==> src/rtl/serial_sub_pkg.sv <==
// rtl/serial_sub_pkg.sv - shared constants and state type for the serial nibble subtractor
//
// Purpose: slice width and FSM state encoding shared by nibble_sub and serial_nibble_sub.
// No ports.

package serial_sub_pkg;

    localparam int NIBBLE_W = 4;

    typedef enum logic [1:0] {
        IDLE = 2'd0,
        RUN  = 2'd1,
        DONE = 2'd2
    } sub_state_t;

endpackage

==> src/rtl/nibble_sub.sv <==
// rtl/nibble_sub.sv - combinational 4-bit subtraction slice computing x - y - bi
//
// Purpose: one nibble of a ripple subtractor, reused every cycle by the serial wrapper.
// Ports:
//   x, y : 4-bit minuend / subtrahend nibbles
//   bi   : borrow into bit 0
//   d    : 4-bit difference
//   bo   : borrow out of bit 3
//   b3   : borrow into bit 3 (used for signed overflow of the top nibble)

module nibble_sub
    import serial_sub_pkg::*;
(
    input  logic [NIBBLE_W-1:0] x,
    input  logic [NIBBLE_W-1:0] y,
    input  logic                bi,
    output logic [NIBBLE_W-1:0] d,
    output logic                bo,
    output logic                b3
);

    // One extra bit on each difference: it is set exactly when the result
    // went negative, i.e. when a borrow left that field.
    logic [NIBBLE_W:0]   full;
    logic [NIBBLE_W-1:0] low3;

    assign full = {1'b0, x} - {1'b0, y} - {{NIBBLE_W{1'b0}}, bi};
    assign low3 = {1'b0, x[2:0]} - {1'b0, y[2:0]} - {3'b000, bi};

    assign d  = full[NIBBLE_W-1:0];
    assign bo = full[NIBBLE_W];
    assign b3 = low3[3];

endmodule

==> src/rtl/serial_nibble_sub.sv <==
// rtl/serial_nibble_sub.sv - multi-cycle W-bit subtractor, one nibble per clock, LSB first
//
// Purpose: computes diff = a - b - bin over W = 4*NIBBLES bits using a single
// nibble_sub slice, borrow chained through a register, start/busy/done handshake.
// Optional feature macro: SERIAL_SUB_OVF_EN adds the signed-overflow output ovf.
// Ports:
//   clk, rst : clock, asynchronous active-high reset
//   start    : request operation (honoured in IDLE and DONE only)
//   a, b     : W-bit minuend / subtrahend, captured on accepted start
//   bin      : borrow-in, captured on accepted start
//   busy     : high while nibbles are being processed
//   done     : one-cycle pulse, diff/bout (and ovf) valid
//   diff     : registered W-bit result
//   bout     : registered borrow-out of the MSB nibble
//   ovf      : registered two's-complement overflow (SERIAL_SUB_OVF_EN only)

module serial_nibble_sub
    import serial_sub_pkg::*;
#(
    parameter int NIBBLES = 4
) (
    input  logic                        clk,
    input  logic                        rst,
    input  logic                        start,
    input  logic [NIBBLE_W*NIBBLES-1:0] a,
    input  logic [NIBBLE_W*NIBBLES-1:0] b,
    input  logic                        bin,
    output logic                        busy,
    output logic                        done,
    output logic [NIBBLE_W*NIBBLES-1:0] diff,
    output logic                        bout
`ifdef SERIAL_SUB_OVF_EN
    ,
    output logic                        ovf
`endif
);

    localparam int W  = NIBBLE_W * NIBBLES;
    localparam int KW = $clog2(NIBBLES);
    localparam logic [KW-1:0] K_LAST = KW'(NIBBLES - 1);

    sub_state_t          state_q, state_d;
    logic [KW-1:0]       k_q, k_d;
    logic [W-1:0]        a_sh_q, a_sh_d;
    logic [W-1:0]        b_sh_q, b_sh_d;
    logic [W-1:0]        res_q, res_d;
    logic                brw_q, brw_d;
    logic [W-1:0]        diff_q, diff_d;
    logic                bout_q, bout_d;

    logic [NIBBLE_W-1:0] nd;
    logic                nbo;
`ifdef SERIAL_SUB_OVF_EN
    logic                nb3;
    logic                ovf_q, ovf_d;
`endif

    nibble_sub u_slice (
        .x  (a_sh_q[NIBBLE_W-1:0]),
        .y  (b_sh_q[NIBBLE_W-1:0]),
        .bi (brw_q),
        .d  (nd),
        .bo (nbo),
`ifdef SERIAL_SUB_OVF_EN
        .b3 (nb3)
`else
        .b3 ()
`endif
    );

    always_ff @(posedge clk or posedge rst) begin
        if (rst) begin
            state_q <= IDLE;
            k_q     <= '0;
            a_sh_q  <= '0;
            b_sh_q  <= '0;
            res_q   <= '0;
            brw_q   <= 1'b0;
            diff_q  <= '0;
            bout_q  <= 1'b0;
`ifdef SERIAL_SUB_OVF_EN
            ovf_q   <= 1'b0;
`endif
        end else begin
            state_q <= state_d;
            k_q     <= k_d;
            a_sh_q  <= a_sh_d;
            b_sh_q  <= b_sh_d;
            res_q   <= res_d;
            brw_q   <= brw_d;
            diff_q  <= diff_d;
            bout_q  <= bout_d;
`ifdef SERIAL_SUB_OVF_EN
            ovf_q   <= ovf_d;
`endif
        end
    end

    always_comb begin
        state_d = state_q;
        k_d     = k_q;
        a_sh_d  = a_sh_q;
        b_sh_d  = b_sh_q;
        res_d   = res_q;
        brw_d   = brw_q;
        diff_d  = diff_q;
        bout_d  = bout_q;
`ifdef SERIAL_SUB_OVF_EN
        ovf_d   = ovf_q;
`endif

        case (state_q)
            IDLE, DONE: begin
                if (start) begin
                    state_d = RUN;
                    k_d     = '0;
                    a_sh_d  = a;
                    b_sh_d  = b;
                    brw_d   = bin;
                end else begin
                    state_d = IDLE;
                end
            end

            RUN: begin
                // New nibble enters at the MSB end so after NIBBLES shifts
                // nibble 0 has reached the LSB position.
                res_d  = {nd, res_q[W-1:NIBBLE_W]};
                brw_d  = nbo;
                a_sh_d = a_sh_q >> NIBBLE_W;
                b_sh_d = b_sh_q >> NIBBLE_W;
                k_d    = k_q + KW'(1);
                if (k_q == K_LAST) begin
                    state_d = DONE;
                    k_d     = '0;
                    // Publish straight from the slice so the last nibble
                    // does not need an extra cycle through res_q.
                    diff_d  = {nd, res_q[W-1:NIBBLE_W]};
                    bout_d  = nbo;
`ifdef SERIAL_SUB_OVF_EN
                    ovf_d   = nb3 ^ nbo;
`endif
                end
            end

            default: begin
                state_d = IDLE;
            end
        endcase
    end

    assign busy = (state_q == RUN);
    assign done = (state_q == DONE);
    assign diff = diff_q;
    assign bout = bout_q;
`ifdef SERIAL_SUB_OVF_EN
    assign ovf  = ovf_q;
`endif

endmodule

==> config.mk <==
export PLATFORM = ihp-sg13g2
export DESIGN_NAME = serial_nibble_sub
export DESIGN_NICKNAME = d
export VERILOG_FILES = /design/src/rtl/serial_sub_pkg.sv /design/src/rtl/nibble_sub.sv /design/src/rtl/serial_nibble_sub.sv
export SDC_FILE = /design/constraint.sdc
export NUM_CORES = 1
export LEC_CHECK = 0
export BUFFER_PORTS_ARGS = -buffer_cell sg13g2_buf_2
export CAP_MARGIN = 20
export CORE_MARGIN = 22
export CORE_UTILIZATION = 38
export CTS_CLUSTER_DIAMETER = 150
export DETAILED_ROUTE_END_ITERATION = 12
export PLACE_DENSITY = 0.7
export SYNTH_ARGS = -nofsm -noshare
export SYNTH_HDL_FRONTEND = slang
export SYNTH_SLANG_ARGS = --single-unit
==> constraint.sdc <==
create_clock -name clk -period 1.4 [get_ports clk]
set_input_delay 0.07 -clock clk [delete_from_list [all_inputs] [get_ports clk]]
set_output_delay 0.07 -clock clk [all_outputs]
set_load 0.02 [all_outputs]
==> results of run 1 <==
[area by class of cell]
type | instances | area [um^2]
clock buffer | 17 | 391.9
clock inverter | 14 | 76.20
fill | 771 | 6882
inverter | 16 | 92.53
multi-input combinational | 183 | 1889
sequential | 66 | 3233
timing repair buffer | 126 | 1328
[through the flow]
| stage | worst slack, ps | instances | cell area (um^2) | util |
|---|---|---|---|---|
| 6_report | 168.4 | 422 | 7011 | 0.5046 |
| 5_1_grt | 47.07 | 422 | 7011 | 0.5046 |
| 4_1_cts | 22.75 | 422 | 7004 | 0.5041 |
| 3_5_place_dp | 241.0 | 357 | 5978 | 0.4303 |
| 3_3_place_gp | 270.4 | 357 | 5978 | 0.4303 |
| 2_1_floorplan | 480.3 | 281 | 5372 | - |
[cells by family (layout without fill, tap and decap cells)]
kind of cell,count (synthesis),count (layout),share of synthesized area
compound gates,74,74,0.1317
xor+xnor,8,8,0.02162
buf+inv,32,173,0.04730
flops,66,66,0.6021
mux,22,22,0.07433
simple gates,79,79,0.1230
[state kept, by name, indices dropped and copies added, names as in the netlist]
register,count
diff,16
state_q,2
k_q,2
brw_q,1
b_sh_q,16
res_q,12
bout,1
a_sh_q,16
[report_power, final]
part           switching (uW)  internal (uW)
clock                     547            890
sequential                304           3670
combinational            1110           1010
[layout by cell type (no fill, tap or decap)]
cell / Yosys / layout
nor2b_1: 23 / 23
a21o_1: 1 / 1
nor2b_2: 1 / 1
xor2_1: 2 / 2
dfrbpq_1: 66 / 66
buf_8: 1 / 16
or2_1: 1 / 1
nand2b_1: 4 / 3
dlygate4sd3_1: 0 / 34
buf_2: 5 / 58
a22oi_1: 12 / 12
buf_1: 7 / 34
or4_1: 2 / 2
nand2b_2: 0 / 1
nor3_2: 1 / 1
o21ai_1: 34 / 34
inv_1: 14 / 27
xnor2_1: 6 / 6
nor2_1: 11 / 11
a21oi_1: 25 / 25
buf_4: 3 / 1
inv_2: 2 / 3
nand2_1: 33 / 33
nor2_2: 1 / 1
a221oi_1: 2 / 2
mux2_1: 22 / 22
nand3_1: 2 / 2
[worst max-delay path: stages, from the launching register on]
cell and delay [ps]:
dfrbpq_1 190, nand2b_2 150, inv_2 100, buf_2 140, buf_2 140, buf_2 120
[worst max path at each step]
stage | end | cells past startpoint | startpoint
finish | busy | 5 | state_q[1]$_DFFE_PP0P_
global route | busy | 5 | state_q[0]$_DFFE_PP0P_
CTS | busy | 5 | state_q[0]$_DFFE_PP0P_
detailed placement | diff[1]$_DFFE_PP0P_ | 5 | state_q[0]$_DFFE_PP0P_
global placement | b_sh_q[9]$_DFFE_PP0P_ | 6 | state_q[0]$_DFFE_PP0P_
floorplan | diff[15]$_DFFE_PP0P_ | 5 | a_sh_q[0]$_DFFE_PP0P_
[what timing repair did]
action                                  CTS  global route
hold buffers                             34             0
endpoints found under the hold margin    34             0
endpoints found under the setup margin    1             1
resized for setup                         1             2
[layer usage]
metal   up-vias  GRT usage  wire [um]
Metal2      996     0.1286       5261
Metal1     1274          -          -
Metal5        -          0          0
Metal4        0  0.0005198        146
Metal3       37    0.08479       4374
==> run summary, run 1 <==
The repair_antennas step left the layout with diodes totalling 0. The remaining routing DRC violations came out at 0. The number of nets in the synthesized netlist is roughly 320.

The worst setup path is of the reg -> out kind. The final hold violation count came out at 0. In the global route stage, overall resource usage came out at 0.05218. The post-detailed-route wirelength per cell came out at between 20 and 25 um. The internal reg-to-reg setup slack came out at 240 ps. The final total negative setup slack is 0 ps. The instance count along the most critical hold path is 3. In this run the power density over the cells is around 1100 mW/mm^2.

The vertical die dimension is between 150 and 200 um. In this run the critical register-to-register path is captured at b_sh_q[8]$_DFFE_PP0P_. The count of port buffers added during placement came out at 54. The share of the yosys chip area belonging to registers came out at 0.6021. The top-level I/O count is 55. The summed instance area of the synthesized netlist came out at ~0.0054 mm^2. The most used standard cell by instance count after synthesis is dfrbpq_1. Ranked by total cell area, the synthesized netlist is headed by dfrbpq_1, mux2_1, o21ai_1. The count of yosys warnings during synthesis came out at 1.

The number of tapcells came out at 0. The worst register-to-register path has a depth of 6. The area inside the core boundary came out at 0.01389 mm^2.

For the finished layout, the period the worst path requires is 1232 ps. The leakage component of the power is 0.4813 uW. The count of distinct cell types in the synthesized netlist came out at 25. The worst min-delay path endpoint is a_sh_q[1]$_DFFE_PP0P_. The CTS root buffer is buf_4. The number of global-route vias before repair came out at 2523. The total vias in the final route is roughly 2300.

The critical-path maximum fanout is 8. The wire length of the first global-routing pass came out at 15340 um. The max-fanout violation count came out at 1. The area overhead of the layout relative to synthesis is 30.54%. The number of buffers added for setup after CTS is 0. After the first detailed-routing iteration, the DRC count stood at 91. Data on the critical path is required at its endpoint by around 1300 ps.

Data on the critical path arrives at its endpoint at roughly 1200 ps. The initial antenna violation count came out at 0. The largest net degree at the start of global routing is 17.

The total number of H-tree levels came out at 4. The mean instance size in the synthesized netlist is 19.11 um^2. The relative max-transition margin came out at 0.8854.

At the pin with the least slew margin, the transition time is about 290 ps. The smallest hold slack came out at 38.97 ps. The post-route antenna net violation count came out at 0. After detailed routing, the number of vias per cell comes to roughly 5.5. The die footprint is about 0.027 mm^2. The share of synthesized area in the top cell type comes to 0.6021. The synthesized netlist cell count is about 280. The detailed-placement wirelength estimate is between 7000 and 8000 um. The number of iterations in the first detailed-routing pass is 4. The count of final max-slew check failures was 0.

The beginning of the worst register-to-register path is state_q[0]$_DFFE_PP0P_. Power comes to roughly 7500 uW. In this run the most critical hold path is launched from a[1]. The maximum clock frequency is a little over 0.8 GHz.

The total setup violations reported at the end of the flow is 0. The worst setup path is launched from a register. The net count of the finished layout is roughly 450.

IR analysis of the VDD net gives a maximum drop of between 0.02 and 0.025 V. The clock drives 66 sinks. The total clock buffers created by CTS came out at 17.

The insertion delay of the later-clocked pin in the worst-skew pair came out at between 300 and 400 ps. Wires add up to a little under 10000 um. The number of max-cap violations came out at 0.

For this configuration, the core starts out at a cell density of 0.3866. The most instantiated flip-flop cell in the synthesis netlist is dfrbpq_1. Summed over all layers, the global routing overflow is 0. The final weighted congestion of routability-driven global placement came out at between 0.5 and 0.6.

The min-delay analysis places its worst path in the category in -> reg. The run finished, with violations left. Of the cells placed in the final design, the portion with a size suffix greater than 1 is 0.1943. TritonCTS built the clock tree. The deepest clock path buffer count came out at 2. The number of core rows came out at 31. The CTS clock-pin slew for the worst setup and hold paths came out at about 30 ps.

In the synthesized netlist, the cells that appear most often are dfrbpq_1, o21ai_1, nand2_1, a21oi_1, nor2b_1. The synthesized design contains between 60 and 70 register bits. The final reports fail on max-fanout violations. The sort of element at the end of the critical path is an output port. On the final layout, the worst clock skew is 3.495 ps. The share of the cycle needed by the critical path after routing is 0.8797. The biggest area contributor in the post-synthesis netlist is dfrbpq_1. Setup repair after global routing left no endpoint under its margin. The x dimension of the die came out at between 150 and 200 um.
Power figures use the tool's default switching activity.
==> run 2: changes to the inputs <==
--- a/config.mk
+++ b/config.mk
@@ -8,10 +8,10 @@
 export BUFFER_PORTS_ARGS = -buffer_cell sg13g2_buf_2
 export CAP_MARGIN = 20
 export CORE_MARGIN = 22
-export CORE_UTILIZATION = 38
+export CORE_UTILIZATION = 30
 export CTS_CLUSTER_DIAMETER = 150
 export DETAILED_ROUTE_END_ITERATION = 12
-export PLACE_DENSITY = 0.7
+export PLACE_DENSITY = 0.58
 export SYNTH_ARGS = -nofsm -noshare
 export SYNTH_HDL_FRONTEND = slang
 export SYNTH_SLANG_ARGS = --single-unit
==> constraint.sdc (replaced) <==
create_clock -name clk -period 1.25 [get_ports clk]
set_input_delay 0.0625 -clock clk [delete_from_list [all_inputs] [get_ports clk]]
set_output_delay 0.0625 -clock clk [all_outputs]
set_load 0.02 [all_outputs]
==> run 2 against run 1 <==
Compared with the run above: the run still ends with max-fanout violations unresolved; die area grew 19%; first-iteration DRC count fell by 29%; clock power increased by 12%; cell area is 0.47% higher; worst hold slack worse by 22 ps; total power rose by 13%; largest cell class unchanged.
==> run summary, run 2 (synthesis gave the netlist of run 1 again) <==
The fraction of layout instances using a drive strength above 1 is 0.2067 (+0.01234). The count of port buffers added during placement came to 54 (unchanged). The final instance area came out at 0.007044 mm^2 (+0.47%). The number of diodes was 0 (unchanged).

The placed standard-cell area is 0.005988 mm^2 (+0.15%). TritonCTS built the clock tree. The initial core utilization was 0.3042 (-0.08236).

The cell internal power dissipation came to 6290 uW (+13%). The minimum period implied by the final worst setup slack came out at approximately 1200 ps. Derived from the worst setup path, the maximum achievable clock frequency is roughly 0.86 GHz. The total number of clock tree sinks was 66 (unchanged). The final total negative setup slack came to 0 ps (unchanged).

The final clock skew was 6.056 ps (+2.561 ps). The worst setup path is of the reg -> out kind. The part of the total power dissipated in combinational logic came to 0.284 (+0.003). The power density over cell area is 1204 mW/mm^2 (+12%).

The worst setup path is captured at an output port. The wire length of the first global-routing pass is 16070 um (+4.7%). The total vias in the final route is 2313 (+0.26%). The global-route usage over all layers is 0.04649 (-0.005690).

The CTS clock-pin slew for the worst setup and hold paths came to 30 ps (about the same). The vertical die dimension came out at 177.8 um (+9.2%). The transition at the pin with the smallest max-transition slack is 277.4 ps (-9.898 ps).

The area inside the core boundary is 0.01765 mm^2 (+27%). The switching fraction of total power is 0.2581 (-0.002185). The final hold violation count was 0 (unchanged). The clock group share of total power is 0.190 (about the same). In the layout the commonest cells are dfrbpq_1, buf_2, o21ai_1, dlygate4sd3_1, nand2_1.

The critical path arrival came out at 1110 ps (-50 ps). The deepest clock path buffer count came out at 2 (unchanged). The total setup violations reported at the end of the flow is 0 (unchanged). The total number of H-tree levels is 4 (unchanged). The top-level I/O count came out at 55 (unchanged).

The number of iterations in the first detailed-routing pass is 4 (unchanged). The relative max-transition margin came out at 0.8894 (+0.003948). The initial antenna violation count is 0 (unchanged).

The flow ran to the end, but the final reports show violations. The leakage component of the power came to 0.7113 uW (+48%). The detailed-route wire length came out at 10150 um (+3.7%). The iteration-0 DRC count of the detailed router is 65 (-29%).

The final cell utilization of the core is 0.3990 (-0.1057). The total instance count after detailed placement is 355 (-0.56%). The smallest hold slack came out at 17.37 ps (-21.60 ps). The share of the cycle needed by the critical path after routing came out at 0.9347. The tree is rooted in a buf_4. The remaining routing DRC violations is 0 (unchanged). The insertion delay of the later-clocked pin in the worst-skew pair is 330 ps (about the same).

The final net count came out at 445 (-0.22%). The total clock buffers created by CTS came out at 17 (unchanged). The die footprint came to 0.03161 mm^2 (+19%). STA classifies the critical path startpoint as a register.

The post-route antenna net violation count came out at 0 (unchanged). The x dimension of the die was 177.8 um (+9.2%). The final weighted congestion of routability-driven global placement came out at 0.5353 (+3.2%). The number of max-cap violations came to 0 (unchanged).

The net switching power came out at 2189 uW (+12%). The sequential cell fraction of total power is 0.526 (-0.002). The global-route congestion overflow total is 0 (unchanged). The layout filler cell count came out at 1087 (+41%). Leaving out fill and tap cells, the most frequent cell in the layout is dfrbpq_1. The detailed-placement wirelength estimate is 7515 um (+3.9%). The final reports fail on max-fanout violations. The final cell count without fillers is 421 (-0.24%). The largest net degree at the start of global routing was 17 (unchanged).

The tightest min-delay check is of the in -> async type. The post-detailed-route wirelength per cell is 24.10 um (+4.0%). The detail-routed via count per cell came to 5.494 (+0.50%).

The number of core rows is 35 (+13%). The critical-path maximum fanout came out at 7 (-1). The max-fanout violation count came out at 1 (unchanged). The area overhead of the layout relative to synthesis came out at 31.15%. The number of tapcells is 0 (unchanged). The number of global-route vias before repair is 2487 (-1.4%). The peak supply drop is 0.007493 V (-68%). The required time at the endpoint of the critical path came out at 1190 ps (-140 ps). The count of final max-slew check failures came out at 0 (unchanged).
[run 2: changes by cell type in the layout (fill, tap and decap cells not counted), sizes merged]
cell  delta
buf      -1
[run 2: path summary, 6_finish.rpt]
path,startpoint,end,slack [ps],cells after the start
setup / recovery,state_q[0]$_DFFE_PP0P_,busy,80,5
hold / removal,rst,a_sh_q[1]$_DFFE_PP0P_,20,2
setup reg to reg,state_q[0]$_DFFE_PP0P_,diff[6]$_DFFE_PP0P_,120,6
hold reg to reg,a_sh_q[10]$_DFFE_PP0P_,a_sh_q[6]$_DFFE_PP0P_,280,2
max in group asynchronous,rst,b_sh_q[7]$_DFFE_PP0P_,770,4
min in group clk,a_sh_q[10]$_DFFE_PP0P_,a_sh_q[6]$_DFFE_PP0P_,280,2
[run 2: per-stage QoR]
step / worst slack, ps / power, uW
2_1_floorplan: 330.3 / 6100
3_3_place_gp: 199.6 / 6740
3_5_place_dp: 185.4 / 6793
5_1_grt: -22.47 / 8971
4_1_cts: 44.84 / 8503
6_report: 81.63 / 8479
[run 2: critical path, cell delays in order (launching register included)]
cell      delay (ps)
dfrbpq_1         220
nand2b_1         130
inv_4             70
buf_4            110
buf_1            140
buf_8            110
[run 2: repair_timing]
item | in CTS | in global routing
hold endpoints to repair | 34 | 0
resized for setup | 1 | 3
setup buffers | 1 | 0
hold buffers | 34 | 0
setup endpoints to repair | 1 | 1
[run 2: final cells by class]
type	instances	area [um^2]	share of cell area
inverters	16	96.16	0.01365
clock buffers	17	391.9	0.05564
multi-input cells	183	1883	0.2674
clock inverters	14	76.20	0.01082
flip-flops and latches	66	3233	0.4590
repair buffers	125	1363	0.1935
[run 2: power by group through the flow]
stage	Clock (uW)	Sequential [uW]	Combinational [uW]
2_1_floorplan	0	4520	1580
3_3_place_gp	0	4480	2260
3_5_place_dp	0	4490	2300
4_1_cts	1640	4470	2390
5_1_grt	1750	4530	2700
6_report	1610	4460	2410
[run 2: per-layer routing]
layer | global-route usage | wire (um) | part of all wire
Metal3 | 0.07990 | 4884 | 0.48
Metal4 | 0 | 87 | 0.0086
Metal5 | 0 | 0 | 0
Metal2 | 0.1093 | 5176 | 0.51
==> run 3: changes to the inputs <==
--- a/config.mk
+++ b/config.mk
@@ -12,6 +12,7 @@
 export CTS_CLUSTER_DIAMETER = 150
 export DETAILED_ROUTE_END_ITERATION = 12
 export PLACE_DENSITY = 0.58
+export RECOVER_POWER = 25
 export SYNTH_ARGS = -nofsm -noshare
 export SYNTH_HDL_FRONTEND = slang
 export SYNTH_SLANG_ARGS = --single-unit
==> run 3 against run 2 <==
Compared with the run above: the run still ends with max-fanout violations unresolved; total power hardly changed; sequential share of layout area increased by 0.071 points; core utilization down 0.062 points; clock power hardly changed; sequential cell count is the same; highest routed layer unchanged; clock-buffer cell count unchanged; die area is the same; wire length down 0.13%; final cell count did not move.
==> run summary, run 3 (synthesis gave the netlist of run 1 again) <==
The post-route worst setup slack is 82.60 ps (+0.9696 ps). The cell sitting at the root of the clock tree is a buf_4. The fraction of layout instances using a drive strength above 1 is 0.1995 (-0.007126).

The final clock skew came to 6.090 ps (+0.03383 ps). The amount of wire on Metal3 after detailed routing is 4859 um (-0.51%). The post-detailed-route wirelength per cell is 24.07 um (-0.13%). The critical path is of the reg -> out type. The final net count is 445 (unchanged). The number of tapcells came out at 0 (unchanged). The largest net degree at the start of global routing is 17 (unchanged). The final reports fail on max-fanout violations. The remaining routing DRC violations was 0 (unchanged). The library cell used most frequently in the layout, excluding fill and tap cells, is dfrbpq_1.

The startpoint kind of the worst setup timing path is a register. The peak supply drop came out at 0.007493 V (about the same). The internal reg-to-reg setup slack came out at 120 ps (about the same). The run finished, with violations left. The transition at the pin with the smallest max-transition slack came out at 277.4 ps (unchanged).

The total number of H-tree levels is 4 (unchanged). The minimum period implied by the final worst setup slack is 1167 ps (-0.9696 ps). The x dimension of the die is 177.8 um (unchanged). The critical path arrival is 1100 ps (about the same). The final hold violation count is 0 (unchanged). The total instance count after detailed placement was 355 (unchanged).

The endpoint identified for the worst register-to-register timing path is diff[6]$_DFFE_PP0P_. The CTS clock-pin slew for the worst setup and hold paths came out at 30 ps (about the same). The clock tree from TritonCTS is built. The final weighted congestion of routability-driven global placement came out at 0.5353 (unchanged). The power density over cell area is 1205 mW/mm^2 (+0.13%). The detail-routed via count per cell was 5.487 (-0.13%).

The detailed-placement wirelength estimate is 7515 um (unchanged). The part of the total power dissipated in combinational logic was 0.284 (about the same). The detailed-route wire length came to 10140 um (-0.13%).

The library cells used most frequently in the layout, excluding fill and tap cells, are dfrbpq_1, buf_2, o21ai_1, dlygate4sd3_1, nand2_1. The relative max-transition margin came out at 0.8894 (unchanged). The die footprint is 0.03161 mm^2 (unchanged). The global-route usage over all layers came out at 0.04649 (unchanged). The wire length of the first global-routing pass is 16070 um (unchanged). Walking the worst path, the cells encountered are nand2b_1 -> inv_4 -> buf_4 -> buf_1 -> buf_8. The worst slack after detailed placement was 185.4 ps (unchanged).

The depth of the most critical reg-to-reg path came out at 6 (unchanged). The routed length on Metal4 came to 87 um (unchanged). The insertion delay of the later-clocked pin in the worst-skew pair came out at 330 ps (about the same). The final instance area came out at 0.007033 mm^2 (-0.15%). The cell internal power dissipation came out at 6288 uW (about the same). The required time at the endpoint of the critical path came to 1190 ps (about the same). The post-route antenna net violation count came out at 0 (unchanged). The number of core rows is 35 (unchanged). The smallest hold slack came out at 101.1 ps (+83.78 ps). The total number of clock tree sinks came out at 66 (unchanged). The deepest clock path buffer count was 2 (unchanged). The share of the cycle needed by the critical path after routing is 0.9339 (about the same).

The placed standard-cell area is 0.005988 mm^2 (unchanged). The maximum clock frequency is 0.8566 GHz (about the same). The wire length on Metal2 is 5187 um (+0.21%). The largest stage delay on the critical path was 220 ps (about the same). The clock group share of total power came out at 0.190 (about the same).

The final total negative setup slack came out at 0 ps (unchanged). The number of max-cap violations came to 0 (unchanged). The total clock buffers created by CTS is 17 (unchanged). The leakage component of the power came out at 0.7113 uW (about the same). The number of diodes is 0 (unchanged). The count of port buffers added during placement is 54 (unchanged). The net switching power is 2188 uW (about the same). The number of iterations in the first detailed-routing pass is 4 (unchanged). The initial core utilization is 0.3042 (unchanged). The worst hold path belongs to the class in -> async. The number of global-route vias before repair is 2487 (unchanged). The final cell count without fillers is 421 (unchanged). The area overhead of the layout relative to synthesis came out at 30.95%. The top-level I/O count was 55 (unchanged).

The vertical die dimension is 177.8 um (unchanged). Among all stages on the critical path, the largest delay is contributed by dfrbpq_1. The critical-path maximum fanout is 7 (unchanged). The global-route congestion overflow total came out at 0 (unchanged). The switching fraction of total power came out at 0.2581 (about the same).

The total setup violations reported at the end of the flow was 0 (unchanged). The max-fanout violation count is 1 (unchanged). The worst setup path is captured at an output port. The area inside the core boundary is 0.01765 mm^2 (unchanged).

The sequential cell fraction of total power is 0.526 (about the same). The initial antenna violation count was 0 (unchanged). The layout filler cell count was 1090 (+0.28%). The beginning of the worst register-to-register path is state_q[0]$_DFFE_PP0P_. The total vias in the final route was 2310 (-0.13%). The iteration-0 DRC count of the detailed router came out at 63 (-3.1%).

The count of final max-slew check failures came out at 0 (unchanged).
-- run 3: critical path, delay by kind of cell (launching register included) --
family / cells / cell delay (ps)
DFF: 1 / 220
and+or+nand+nor: 1 / 130
buffers and inverters: 4 / 430
-- run 3: metal layers --
layer   track usage  vias up  part of all wire
Metal1            -     1281                 -
Metal2       0.1093     1004              0.51
Metal3      0.07990       25              0.48
Metal4            0        0            0.0086
Metal5            0        -                 0
-- run 3: worst max path at each step --
stage | slack (ps) | from | endpoint | depth (start not counted)
final | 80 | state_q[0]$_DFFE_PP0P_ | busy | 5
after global routing | -20 | state_q[0]$_DFFE_PP0P_ | busy | 5
after CTS | 40 | state_q[0]$_DFFE_PP0P_ | busy | 5
after detailed placement | 190 | state_q[0]$_DFFE_PP0P_ | a_sh_q[11]$_DFFE_PP0P_ | 6
after global placement | 200 | state_q[0]$_DFFE_PP0P_ | a_sh_q[9]$_DFFE_PP0P_ | 6
after floorplan | 330 | a_sh_q[0]$_DFFE_PP0P_ | diff[15]$_DFFE_PP0P_ | 5
-- run 3: stage by stage --
step                      power [uW]  utilization
after floorplan                 6100            -
after global placement          6740       0.3392
after detailed placement        6793       0.3392
after CTS                       8503       0.3976
after global routing            8969       0.3984
final                           8477       0.3984
-- run 3: what timing repair did --
| item | 4_1_cts | 5_1_grt |
|---|---|---|
| setup buffers | 1 | 0 |
| endpoints found under the hold margin | 34 | 0 |
| pin swaps | 0 | 0 |
| hold buffers | 34 | 0 |
| gates resized for setup | 1 | 3 |
| endpoints found under the setup margin | 1 | 1 |
-- run 3: area by class of cell --
class,instances,area (um^2),area share
flip-flops and latches,66,3233,0.4598
clock inverters,14,76.20,0.01084
clock buffers,17,391.9,0.05573
multi-input cells,183,1883,0.2678
inverters,16,94.35,0.01342
repair buffers,125,1354,0.1925
-- run 3: power by group through the flow --
stage,clock network [uW],logic (uW),registers (uW)
6_report,1610,2410,4460
5_1_grt,1750,2700,4530
4_1_cts,1640,2390,4470
3_5_place_dp,0,2300,4490
3_3_place_gp,0,2260,4480
2_1_floorplan,0,1580,4520
